==> config.mk <==
export PLATFORM = ihp-sg13g2
export DESIGN_NAME = if_fetch
export DESIGN_NICKNAME = d
export VERILOG_FILES = /design/src/rtl/pipe_pkg.sv /design/src/rtl/if_fetch.sv
export SDC_FILE = /design/constraint.sdc
export NUM_CORES = 1
export LEC_CHECK = 0
export BUFFER_PORTS_ARGS = -buffer_cell sg13g2_buf_4
export CAP_MARGIN = 20
export CELL_PAD_IN_SITES_DETAIL_PLACEMENT = 0
export CELL_PAD_IN_SITES_GLOBAL_PLACEMENT = 1
export CORE_MARGIN = 20
export CORE_UTILIZATION = 30
export CTS_CLUSTER_DIAMETER = 60
export DETAILED_ROUTE_END_ITERATION = 10
export GPL_TIMING_DRIVEN = 0
export MAX_ROUTING_LAYER = Metal4
export PLACE_DENSITY_LB_ADDON = 0.1
export SLEW_MARGIN = 20
export SYNTH_ARGS = -nofsm -noshare
export SYNTH_HDL_FRONTEND = slang
export SYNTH_SLANG_ARGS = --single-unit
==> constraint.sdc <==
create_clock -name clk_i -period 4.07 [get_ports clk_i]
set_input_delay 0.2035 -clock clk_i [delete_from_list [all_inputs] [get_ports clk_i]]
set_output_delay 0.2035 -clock clk_i [all_outputs]
set_load 0.01 [all_outputs]
==> src/rtl/pipe_pkg.sv <==
// rtl/pipe_pkg.sv - shared pipeline constants and fetch state type
package pipe_pkg;

    localparam logic [31:0] NOP_INSTR       = 32'b0;
    localparam logic [31:0] PC_INC_DEFAULT  = 32'd4;
    localparam logic [31:0] WORD_ALIGN_MASK = 32'hFFFF_FFFC;

    typedef enum logic {
        REQ  = 1'b0,
        WAIT = 1'b1
    } fetch_state_t;

endpackage

==> src/rtl/if_fetch.sv <==
// rtl/if_fetch.sv - instruction fetch stage feeding the IF/ID register
module if_fetch
    import pipe_pkg::*;
#(
    parameter logic [31:0] RESET_PC = 32'h0000_0000,
    parameter logic [31:0] PC_INC   = PC_INC_DEFAULT
) (
    input  logic        clk_i,
    input  logic        rst_i,
    output logic        imem_req_o,
    output logic [31:0] imem_addr_o,
    input  logic        imem_gnt_i,
    input  logic        imem_rvalid_i,
    input  logic [31:0] imem_rdata_i,
    input  logic        stall_i,
    input  logic        redirect_i,
    input  logic [31:0] redirect_pc_i,
    output logic        valid_o,
    output logic [31:0] IR_o,
    output logic [31:0] PC_o
);

    fetch_state_t state_q, state_d;
    logic [31:0]  pc_q, pc_d;
    logic [31:0]  req_addr_q, req_addr_d;
    logic [31:0]  ir_q, ir_d;
    logic [31:0]  pc_out_q, pc_out_d;
    logic         buf_valid_q, buf_valid_d;
    logic         drop_q, drop_d;

    logic take, req, gnt_fire, resp, fill;

    assign take     = buf_valid_q && !stall_i;
    assign req      = (state_q == REQ) && (!buf_valid_q || take) && !rst_i;
    assign gnt_fire = req && imem_gnt_i;
    assign resp     = (state_q == WAIT) && imem_rvalid_i;
    assign fill     = resp && !drop_q;

    always_comb begin
        state_d     = state_q;
        pc_d        = pc_q;
        req_addr_d  = req_addr_q;
        ir_d        = ir_q;
        pc_out_d    = pc_out_q;
        buf_valid_d = buf_valid_q;
        drop_d      = drop_q;

        if (redirect_i) begin
            pc_d        = redirect_pc_i & WORD_ALIGN_MASK;
            buf_valid_d = 1'b0;
            ir_d        = NOP_INSTR;
            pc_out_d    = 32'h0;
            // A response still in flight after this edge belongs to the old path.
            if (gnt_fire || ((state_q == WAIT) && !imem_rvalid_i)) begin
                drop_d  = 1'b1;
                state_d = WAIT;
            end else begin
                drop_d  = 1'b0;
                state_d = REQ;
            end
        end else begin
            if (gnt_fire) begin
                state_d    = WAIT;
                req_addr_d = pc_q;
                pc_d       = pc_q + PC_INC;
            end
            if (resp) begin
                state_d = REQ;
                drop_d  = 1'b0;
            end
            if (fill) begin
                buf_valid_d = 1'b1;
                ir_d        = imem_rdata_i;
                pc_out_d    = req_addr_q + PC_INC;
            end else if (take) begin
                buf_valid_d = 1'b0;
                ir_d        = NOP_INSTR;
                pc_out_d    = 32'h0;
            end
        end
    end

    always_ff @(posedge clk_i or posedge rst_i) begin
        if (rst_i) begin
            state_q     <= REQ;
            pc_q        <= RESET_PC;
            req_addr_q  <= 32'h0;
            ir_q        <= NOP_INSTR;
            pc_out_q    <= 32'h0;
            buf_valid_q <= 1'b0;
            drop_q      <= 1'b0;
        end else begin
            state_q     <= state_d;
            pc_q        <= pc_d;
            req_addr_q  <= req_addr_d;
            ir_q        <= ir_d;
            pc_out_q    <= pc_out_d;
            buf_valid_q <= buf_valid_d;
            drop_q      <= drop_d;
        end
    end

    assign imem_req_o  = req;
    assign imem_addr_o = pc_q;
    assign valid_o     = buf_valid_q;
    assign IR_o        = ir_q;
    assign PC_o        = pc_out_q;

    a_no_rvalid_in_req: assert property (@(posedge clk_i) disable iff (rst_i)
        !(imem_rvalid_i && (state_q == REQ)));
    a_no_gnt_without_req: assert property (@(posedge clk_i) disable iff (rst_i)
        !(imem_gnt_i && !req));

endmodule

==> Word level (Yosys, flattened, before mapping) <==
Index checks and enable logic that the tools add are counted.
{ "word_totals": {"regBits": 131, "in_bits": 70, "wordCells": 46} }
{ "op_classes": {"add_sub_neg": 2, "mux": 16, "n_bitwise": 2, "reduce_logical": 19} }
{ "op_table": {"columns": ["operator", "n"], "rows": [
  ["$mux 32", 7],
  ["$add 32x3->32 const B", 2],
  ["$mux 1", 9],
  ["$logic_and 1x1->1", 7],
  ["$reduce_bool 3->1", 2],
  ["$logic_not 1->1", 5],
  ["$reduce_bool 2->1", 2],
  ["$logic_or 1x1->1", 2],
  ["$not 1->1", 2],
  ["$reduce_and 2->1", 1]
]} }

==> Logic depth before layout (Yosys ltp) <==
Gate-level depths: netlist (run 1).
{ "depth": {"word_depth": 9, "depth_mapped": 9, "ltp_nobuf": 5} }

==> Worst setup path before layout (run 1) <==
OpenSTA, ideal clock, no wires.
{ "synth_path": {"path_kind": "reg2reg", "startpoint": "reg pc_q[2] (netlist: imem_addr_o[2])", "endpoint": "reg pc_q[27] (netlist: imem_addr_o[27])", "setup_time_ps": 121, "arrival_time_ps": 1197, "path_slack_ps": 2752, "stages_incl_launch_ff": 8, "n_path_buf": 2, "path_cell_list": "dfrbpq_1 -> buf_8 -> and4_1 -> nand4_1 -> buf_4 -> nor4_1 -> mux2_1 -> nand2b_1"} }
{ "synth_between": {"elab_chain_cells": 3} }
{ "synth_lines": {"columns": ["item", "line", "rtl"], "rows": [
  ["from (decl)", "if_fetch.sv:24", "logic [31:0] pc_q, pc_d;"],
  ["from (signal assigned)", "if_fetch.sv:94", "pc_q <= pc_d;"],
  ["$add 32x3->32", "if_fetch.sv:65", "pc_d = pc_q + PC_INC;"],
  ["$mux 32", "if_fetch.sv:62", "if (gnt_fire) begin"],
  ["$mux 32", "if_fetch.sv:48", "if (redirect_i) begin"]
]} }
No other way between the ends. The select of a mux whose other input is x is not followed.
A chain may end at the register's enable or synchronous reset.

==> Worst setup path in the final report (run 1) <==
{ "layout_path": {"startpoint": "in imem_rvalid_i", "endpoint": "reg pc_out_q[8] (netlist: PC_o[8])"} }
{ "layout_between": {"elab_chain_cells": 4} }
{ "layout_lines": {"columns": ["item", "line", "rtl"], "rows": [
  ["from (decl)", "if_fetch.sv:13", "input logic imem_rvalid_i,"],
  ["$logic_and 1x1->1 (*)", "if_fetch.sv:36", "assign resp = (state_q == WAIT) && imem_rvalid_i;"],
  ["$logic_and 1x1->1 (*)", "if_fetch.sv:37", "assign fill = resp && !drop_q;"],
  ["$mux 32", "if_fetch.sv:71", "if (fill) begin"],
  ["$mux 32", "if_fetch.sv:48", null],
  ["to (signal assigned)", "if_fetch.sv:97", "pc_out_q <= pc_out_d;"],
  ["to (decl)", "if_fetch.sv:27", "logic [31:0] pc_out_q, pc_out_d;"]
]} }
Mark *: on every way between the ends. The rest lies on a longest branch, timed or not.

==> results of run 1 <==
## logic make-up after synthesis
| group | Yosys count | share of synthesized area |
|---|---|---|
| AND/OR/NAND/NOR | 189 | 0.1606 |
| multiplexers | 29 | 0.04866 |
| other | 1 | 0.0006711 |
| AO/OA/AOI/OAI | 95 | 0.08727 |
| XOR/XNOR | 50 | 0.06711 |
| flip-flops | 125 | 0.5663 |
| buffers and inverters | 100 | 0.06946 |
## report_power, final
group          switching (mW)  internal (mW)  total (mW)
sequential             0.0980           1.86        1.96
combinational           0.179          0.239       0.418
clock                   0.457           1.16        1.62
## cells in the final DEF (no fill, tap or decap), drive strengths merged, types with 24 or more instances in the layout
cell         count
xnor2           24
buf            309
xor2            26
dlygate4sd3     39
dfrbpq         125
o21ai           50
nand3           33
mux2            29
inv             51
nand2           74
a22oi           42
## worst max-delay path: stages
cell and delay (ps):
dlygate4sd3_1 350, buf_4 100, nand2_1 110, nor3_2 280
buf_1 200, buf_1 210, buf_1 170, buf_1 200
a22oi_1 100, inv_1 40
## registers in the layout, indices dropped and copies added, names as in the netlist
register / flops
PC_o: 30
imem_addr_o: 30
req_addr_q: 30
state_q: 1
drop_q: 1
valid_o: 1
IR_o: 32
## metrics by stage
step	total power [mW]	utilization	setup slack (ps)	std cells	hold slack (ps)
global route	4.152	0.4461	2173	891	0.1446
floorplan	2.167	-	1520	592	272.5
CTS	4.031	0.4461	2307	891	0.03636
finish	3.998	0.4461	2358	891	15.65
detailed placement	2.374	0.3847	2298	800	283.7
global placement	2.370	0.3747	581.9	752	279.2
## area by class of cell
type / instances / area, µm²
inverter: 48 / 261.3
clock inverter: 3 / 16.33
buffer: 52 / 489.9
multi-input combinational: 363 / 3934
fill: 2082 / 19450
tie: 4 / 29.03
sequential: 125 / 6124
timing repair buffer: 247 / 3308
clock buffer: 49 / 1504
## timing repair
| action | CTS | global route |
|---|---|---|
| gates resized for setup | 0 | 0 |
| endpoints found under the hold margin | 39 | 0 |
| hold buffers | 39 | 0 |
## worst max-delay path by stage
| stage | cells past startpoint | to | slack (ps) | start |
|---|---|---|---|---|
| 2_1_floorplan | 1 | IR_o[0] | 1520 | rst_i |
| 3_3_place_gp | 2 | IR_o[22] | 580 | rst_i |
| 3_5_place_dp | 9 | PC_o[8] | 2300 | imem_rvalid_i |
| 4_1_cts | 10 | PC_o[10] | 2310 | imem_rvalid_i |
| 5_1_grt | 10 | PC_o[8] | 2170 | imem_rvalid_i |
| 6_report | 10 | PC_o[8] | 2360 | imem_rvalid_i |
## metal layers
metal | GRT usage | up-vias | routed length [µm]
Metal1 | - | 2726 | -
Metal5 | - | - | 0
Metal2 | 0.1628 | 2309 | 13680
Metal3 | 0.1172 | 29 | 13160
Metal4 | 0 | 0 | 234
==> impl_results.md, run 1 <==
- Critical path arrival: 1960 ps
- Total number of vias: 5064
- Gr ovfl total: 0
- # Taps: 0
- Min-Delay Path Class: in -> reg
- Port bufs: 160
- Ant diodes: 0
- Slew headroom: 0.8793
- Full die area: 52840 µm²
- Pin count of the biggest net entering global routing: 17
- Clock-pin slew on the worst setup and hold paths: 20 ps
- Tot GR Track Use: 0.09530
- Max Fanout on Critical Path: 8
- Setup TNS: 0 ps
- Syn_area_per_cell: 18.36 µm²
- DRC Markers: 0
- Drt first-iter violations: 161
- Drt wl/cell: 30.39 µm
- Outcome: finished with violations
- Number of CTS-inserted buffers: 49
- Critical path type: in -> reg
- R2R setup slack: 2450 ps
- Seq/Total Area, Yosys: 0.5663
- MaxCap Viol Count: 0
- Worst slew pin tran: 302.7 ps
- WL final: 27070 µm
- Maximum VDD drop: 4.441 mV
- First-pass iteration count of the detailed router: 4
- Max-fanout violation count: 1
- Most frequent cell after synthesis: dfrbpq_1
- Synth top area cells: dfrbpq_1, nand2_1, mux2_1
- Longest Clk Path Bufs: 3
- Reg2Reg Depth: 8
- CP Launch Type: input pin
- Starting Density: 0.3080
- Final GP Congestion: 0.6610
- Min-delay src: redirect_pc_i[15]
- Number of global-route vias before repair: 5705
- Die width: 229.9 µm
- Crit path required time: 4320 ps
- Reg2reg start: state_q
- Fin crit share: 0.4207
- Synthesized flop and latch total: 125
- Max Transition Viols Final: 0
- Hold Path Sink: imem_addr_o[15]
- CTS tree: built
- Yosys cell types: 30
- Clk_skew: 4.644 ps
- Nets@finish: 960
- Crit end category: flop
- Post-DP Area: 13510 µm²
- Post-synth top cells: dfrbpq_1, nand2_1, o21ai_1
- Vias per Instance: 5.684
- Layout cell share with drive strength beyond 1: 0.2536
- Endpoints failing hold: 0
- Sink Count: 125
- Synth warnings: 1
- ANT nets after route: 0
- Die Ht: 229.9 µm
- CTS root buffer: buf_8
- Ys flop type: dfrbpq_1
- Cell area after layout: 15670 µm²
- Proportion of netlist area held by the largest area contributor: 0.5663
- Crit path time final: 1712 ps
- Synth Instances: 589
- Leak pwr: 1346 nW
- # setup viols final: 0
- Critical R2R Capture: PC_o[8]
- Synth area leader: dfrbpq_1
- Global-route wire length before repair: 40930 µm
- Post-CTS setup buffers: 0
- DPL Wire Length: 21650 µm
- H-Tree Depth: 5
- Core area: 35120 µm²
- RSZ-0062 raised after global routing: false
- Pwr Density: 255.2 nW/µm²
- Violated checks: max-fanout violations
- Std cell rows: 49
- Hold path depth: 3
- Area grow syn2layout: 44.84%
- Boundary Pins: 168
- Initial antenna violation count: 0
- Post-synth design cell area: 10820 µm²
- Insertion delay to the later sink of the worst-skew pair: 360 ps
- Max Clk Rate: 584.0 MHz
Note: power is estimated with default switching activity, not from simulation.
==> run 2: changes to the inputs <==
==> constraint.sdc (replaced) <==
create_clock -name clk_i -period 1.4 [get_ports clk_i]
set_input_delay 0.07 -clock clk_i [delete_from_list [all_inputs] [get_ports clk_i]]
set_output_delay 0.07 -clock clk_i [all_outputs]
set_load 0.01 [all_outputs]
==> run 2 against run 1 <==
The flow still finishes with violations (max-fanout violations). Sequential power grew to 2.9 times the previous value. Global-route usage is 0.21 points higher. Power increased to 2.9 times the previous value. Register-to-register slack got worse by 2400 ps. Sequential cell count is the same. Critical path depth up 1. Sequential share of layout area fell by 1.9 points. Hold slack improved by 18 ps. Largest cell class unchanged.
==> impl_results.md, run 2 (same netlist as run 1, synthesis figures left out) <==
- CTS tree: built
- Worst slew pin tran: 272.7 ps (-29.98 ps)
- Clk_skew: 4.610 ps (-0.03461 ps)
- Slew headroom: 0.8912 (+0.01196)
- CTS root buffer: buf_8
- Area grow syn2layout: 52.79%
- Violated checks: max-fanout violations
- Max incr delay on CP: 190 ps (-160 ps)
- Total number of vias: 5365 (+5.9%)
- Reg2Reg Depth: 8 (unchanged)
- Critical Path Stages: 11 (+1)
- Fin util: 0.4706 (+0.02449)
- Nets@finish: 1025 (+6.8%)
- Tot GR Track Use: 0.09742 (+0.002117)
- Min-Delay Path Class: in -> reg
- Max Transition Viols Final: 0 (unchanged)
- Maximum VDD drop: 11.72 mV (+160%)
- Most frequent CP cell: buf_1
- Global-route wire length before repair: 41810 µm (+2.1%)
- DPL Wire Length: 21580 µm (-0.36%)
- Drt wl/cell: 29.42 µm (-3.2%)
- Number of CTS-inserted buffers: 49 (unchanged)
- Max-fanout violation count: 1 (unchanged)
- Die width: 229.9 µm (unchanged)
- Crit-path slowest cell: dfrbpq_2
- Leak pwr: 1307 nW (-2.9%)
- Longest Clk Path Bufs: 3 (unchanged)
- Pwr Density: 709.7 nW/µm² (+180%)
- First-pass iteration count of the detailed router: 4 (unchanged)
- Final GP Congestion: 0.6637 (+0.41%)
- Max reg flops: 32 (unchanged)
- Fin crit share: 0.9992
- Full die area: 52840 µm² (unchanged)
- DRC Markers: 0 (unchanged)
- Delay-heaviest family, CP: buffers and inverters
- Vias per Instance: 5.612 (-1.3%)
- Std cell rows: 49 (unchanged)
- ANT nets after route: 0 (unchanged)
- Die Ht: 229.9 µm (unchanged)
- Crit end category: primary output
- Critical path type: reg -> out
- # setup viols final: 0 (unchanged)
- WL final: 28130 µm (+3.9%)
- # Taps: 0 (unchanged)
- Buffers & Inverters on Critical Path: 11 (+4)
- Reg2reg start: imem_addr_o[6]
- Layout cell share with drive strength beyond 1: 0.2782 (+0.02460)
- Most frequent cells in the layout: buf_4, buf_1, dfrbpq_1
- Critical R2R Capture: imem_addr_o[22]
- CP startpoint: imem_addr_o[6]
- Max Fanout on Critical Path: 2 (-6)
- Max Clk Rate: 714.9 MHz
- Outcome: finished with violations
- Crit path required time: 1330 ps (-2990 ps)
- Number of global-route vias before repair: 5875 (+3.0%)
- Drt first-iter violations: 193 (+20%)
- Port bufs: 160 (unchanged)
- Endpoints failing hold: 0 (unchanged)
- Crit path time final: 1399 ps
- Critical path cell sequence: buf_1 -> buf_1 -> buf_1 -> buf_1 -> buf_1 -> buf_1 -> buf_1 -> buf_1 -> buf_1 -> buf_1 -> buf_4
- Gr ovfl total: 0 (unchanged)
- Insertion delay to the later sink of the worst-skew pair: 370 ps (about the same)
- Starting Density: 0.3080 (unchanged)
- Critical Path End: imem_addr_o[6]
- Initial antenna violation count: 0 (unchanged)
- Critical path arrival: 1330 ps (-630 ps)
- Clock-pin slew on the worst setup and hold paths: 20 ps (about the same)
- CP Launch Type: flop
- R2R setup slack: 60 ps (-2390 ps)
- Boundary Pins: 168 (unchanged)
- Ant diodes: 0 (unchanged)
- Pin count of the biggest net entering global routing: 17 (unchanged)
- Sink Count: 125 (unchanged)
- Commonest non-fill, non-tap cell in the layout: buf_4
- RSZ-0062 raised after global routing: true
- Core area: 35120 µm² (unchanged)
- MaxCap Viol Count: 0 (unchanged)
- Final Power: 11.73 mW (+190%)
- H-Tree Depth: 5 (unchanged)
## run 2: worst register-to-register path: stages (launching register included)
cell,delay [ps]
dfrbpq_2,190
buf_8,70
and4_2,170
nand4_1,150
buf_4,140
buf_4,90
nor4_1,200
xnor2_1,140
o21ai_1,70
## run 2: report_power, final
part | total [mW] | switching (mW) | internal (mW)
sequential | 5.70 | 0.278 | 5.42
combinational | 1.32 | 0.561 | 0.755
clock | 4.71 | 1.32 | 3.39
total | 11.7 | 2.16 | 9.56
## run 2: per-stage QoR
| stage | instance area [µm²] | instances | worst slack, ps | hold slack [ps] | setup TNS [ps] |
|---|---|---|---|---|---|
| 6_report | 16530 | 956 | 1.148 | 33.50 | 0 |
| 5_1_grt | 16530 | 956 | -97.64 | 52.43 | -264.9 |
| 4_1_cts | 16200 | 923 | 1.318 | 22.65 | 0 |
| 3_5_place_dp | 13520 | 801 | -249.1 | 236.4 | -4674 |
| 3_3_place_gp | 13160 | 752 | -526.4 | 234.7 | -59570 |
| 2_1_floorplan | 10840 | 592 | 26.47 | 160.6 | 0 |
## run 2: worst min-delay path by stage
stage / start / to / slack, ps / cells after the start
2_1_floorplan: imem_rvalid_i / state_q / 160 / 1
3_3_place_gp: redirect_pc_i[17] / imem_addr_o[17] / 230 / 3
3_5_place_dp: redirect_pc_i[21] / imem_addr_o[21] / 240 / 3
4_1_cts: imem_gnt_i / imem_addr_o[11] / 20 / 5
5_1_grt: imem_gnt_i / imem_addr_o[11] / 50 / 5
6_report: imem_gnt_i / imem_addr_o[11] / 30 / 5
## run 2: area by class of cell
class                      instances  area, µm²
buffer                            48      451.8
timing repair buffer             316       4101
clock buffer                      49       1504
clock inverter                     3      16.33
sequential                       125       6153
inverter                          48      263.1
fill                            2034      18590
multi-input combinational        363       4008
tie                                4      29.03
## run 2: layer usage
metal	vias to the layer above	global-route usage	routed length, µm
Metal3	75	0.1212	13560
Metal2	2440	0.1645	14120
Metal5	-	-	0
Metal4	0	0	441
Metal1	2850	-	-
## run 2: timing repair
item,4_1_cts,5_1_grt
pin swaps,4,21
setup endpoints to repair,54,94
hold endpoints to repair,64,1
hold buffers,63,1
setup buffers,7,36
gates resized for setup,19,30
==> run 3: changes to the inputs <==
--- a/config.mk
+++ b/config.mk
@@ -16,6 +16,7 @@
 export GPL_TIMING_DRIVEN = 0
 export MAX_ROUTING_LAYER = Metal4
 export PLACE_DENSITY_LB_ADDON = 0.1
+export SETUP_SLACK_MARGIN = 0.2
 export SLEW_MARGIN = 20
 export SYNTH_ARGS = -nofsm -noshare
 export SYNTH_HDL_FRONTEND = slang
==> run 3 against run 2 <==
The flow still finishes with violations (max-fanout violations). Via count is 0.67% lower. Clock-buffer cell count is 3 higher. Global-route usage is 0.061 points higher. Largest power group unchanged. Largest cell class unchanged. Die area stayed put. Sequential power hardly changed. Design area is 5.1% higher. Clock skew is 2.6 ps higher.
==> impl_results.md, run 3 (same netlist as run 1, synthesis figures left out) <==
- Outcome: finished with violations
- Violated checks: max-fanout violations
- Pwr Density: 683.5 nW/µm² (-3.7%)
- Vias per Instance: 5.460 (-2.7%)
- CP Launch Type: flop
- Cell area after layout: 17370 µm² (+5.1%)
- Crit path time final: 1362 ps (-36.50 ps)
- Commonest non-fill, non-tap cell in the layout: buf_4
- CTS tree: built
- Max-fanout violation count: 1 (unchanged)
- CTS root buffer: buf_8
- Most frequent cells in the layout: buf_4, dfrbpq_1, buf_1
- Max Fanout on Critical Path: 3 (+1)
- Layout cell share with drive strength beyond 1: 0.3217 (+0.04348)
- Longest Clk Path Bufs: 3 (unchanged)
- # setup viols final: 0 (unchanged)
- Reg2reg start: req_addr_q[2]
- Insertion delay to the later sink of the worst-skew pair: 370 ps (about the same)
- Initial antenna violation count: 0 (unchanged)
- Boundary Pins: 168 (unchanged)
- Max reg flops: 32 (unchanged)
- WL final: 28120 µm (about the same)
- # fillers: 1992 (-2.1%)
- Number of CTS-inserted buffers: 49 (unchanged)
- Reg2Reg Depth: 10 (+2)
- CP startpoint: req_addr_q[2]
- Critical Path End: PC_o[25]
- Clk_skew: 7.216 ps (+2.606 ps)
- Area grow syn2layout: 60.59%
- Total number of vias: 5329 (-0.67%)
- Final GP Congestion: 0.6602 (-0.53%)
- Core area: 35120 µm² (unchanged)
- Post-DP Area: 13590 µm² (+0.51%)
- R2R setup slack: 40 ps (-20 ps)
- Crit end category: flop
- # Taps: 0 (unchanged)
- Clock-pin slew on the worst setup and hold paths: 20 ps (about the same)
- Maximum VDD drop: 6.140 mV (-48%)
- DPL Wire Length: 21380 µm (-0.90%)
- Slew headroom: 0.8963 (+0.005070)
- Ant diodes: 0 (unchanged)
- Port bufs: 160 (unchanged)
- Critical path type: reg -> reg
- RSZ-0062 raised after global routing: true
- First-pass iteration count of the detailed router: 4 (unchanged)
- Fin crit share: 0.9731 (-0.02607)
- Nets@finish: 1042 (+1.7%)
- Min-Delay Path Class: in -> reg
- Endpoints failing hold: 0 (unchanged)
- DRC Markers: 0 (unchanged)
- Max Transition Viols Final: 0 (unchanged)
- Final Power: 11.87 mW (+1.2%)
- Leak pwr: 1271 nW (-2.8%)
- Die Ht: 229.9 µm (unchanged)
- Drt wl/cell: 28.81 µm (-2.1%)
- Sink Count: 125 (unchanged)
- Number of global-route vias before repair: 5939 (+1.1%)
- Critical path arrival: 1600 ps (+270 ps)
- Full die area: 52840 µm² (unchanged)
- Die width: 229.9 µm (unchanged)
- Max Clk Rate: 734.0 MHz (+2.7%)
- Worst slew pin tran: 260.0 ps (-12.71 ps)
- MaxCap Viol Count: 0 (unchanged)
- Critical R2R Capture: PC_o[25]
- H-Tree Depth: 5 (unchanged)
- Gr ovfl total: 0 (unchanged)
- ANT nets after route: 0 (unchanged)
- Min-delay src: stall_i
- Setup TNS: 0 ps (unchanged)
- Std cell rows: 49 (unchanged)
- Hold path depth: 5 (unchanged)
- Tot GR Track Use: 0.09803 (+0.0006122)
- Crit path required time: 1640 ps (+310 ps)
- Drt first-iter violations: 161 (-17%)
- Global-route wire length before repair: 42310 µm (+1.2%)
- Pin count of the biggest net entering global routing: 17 (unchanged)
- Starting Density: 0.3080 (unchanged)
## run 3: cell count changes in the layout (fill, tap and decap cells not counted), moves of 5 or more
cell,before,now
buf_8,39,55
buf_1,113,100
buf_16,16,24
buf_2,15,20
buf_4,166,171
nor4_1,6,1
nor4_2,4,9
## run 3: through the flow
step                hold slack (ps)  utilization  cells  worst slack [ps]
floorplan                     160.6            -    592             175.1
global placement              235.7       0.3768    752            -35.42
finish                        25.90       0.4946    976             37.65
CTS                           6.011       0.4769    952             55.11
detailed placement            237.3       0.3869    801            -257.1
global route                  26.05       0.4946    976            -46.45
## run 3: timing repair
item                                    CTS  global route
setup buffers                            33            24
hold buffers                             63             0
resized for setup                        74            49
gates cloned                              0             0
endpoints found under the hold margin    64             0
endpoints found under the setup margin  104           107
pin swaps                                35            23
## run 3: power breakdown
part           internal [mW]  switching (mW)
Sequential              5.42           0.280
Clock                   3.41            1.37
Combinational          0.821           0.570
Total                   9.65            2.22
## run 3: how the worst min path moves through the flow
stage | to | slack, ps
finish | valid_o | 30
global route | valid_o | 30
CTS | valid_o | 6
detailed placement | imem_addr_o[14] | 240
global placement | imem_addr_o[17] | 240
floorplan | state_q | 160
## run 3: layout make-up
| class | instances | area [µm²] | share of cell area |
|---|---|---|---|
| flip-flops and latches | 125 | 6154 | 0.3543 |
| repair buffers | 329 | 4551 | 0.2620 |
| multi-input cells | 363 | 4099 | 0.2360 |
| clock buffers | 52 | 1526 | 0.08785 |
| plain buffers | 52 | 727.6 | 0.04189 |
| inverters | 48 | 266.7 | 0.01536 |
| tie cells | 4 | 29.03 | 0.001671 |
| clock inverters | 3 | 16.33 | 0.0009401 |
## run 3: worst max-delay path, stage by stage (launching register included)
cell      delay [ps]
dfrbpq_1         180
buf_8             70
and4_1           150
buf_8             80
and4_1           170
buf_8             90
nand3_1           90
buf_4            110
buf_8             70
or4_1            180
nand4_1           40
## run 3: metal layers
| layer | routed length, µm | GRT usage |
|---|---|---|
| Metal2 | 14240 | 0.1639 |
| Metal3 | 13750 | 0.1233 |
| Metal5 | 0 | - |
| Metal4 | 128 | 0 |
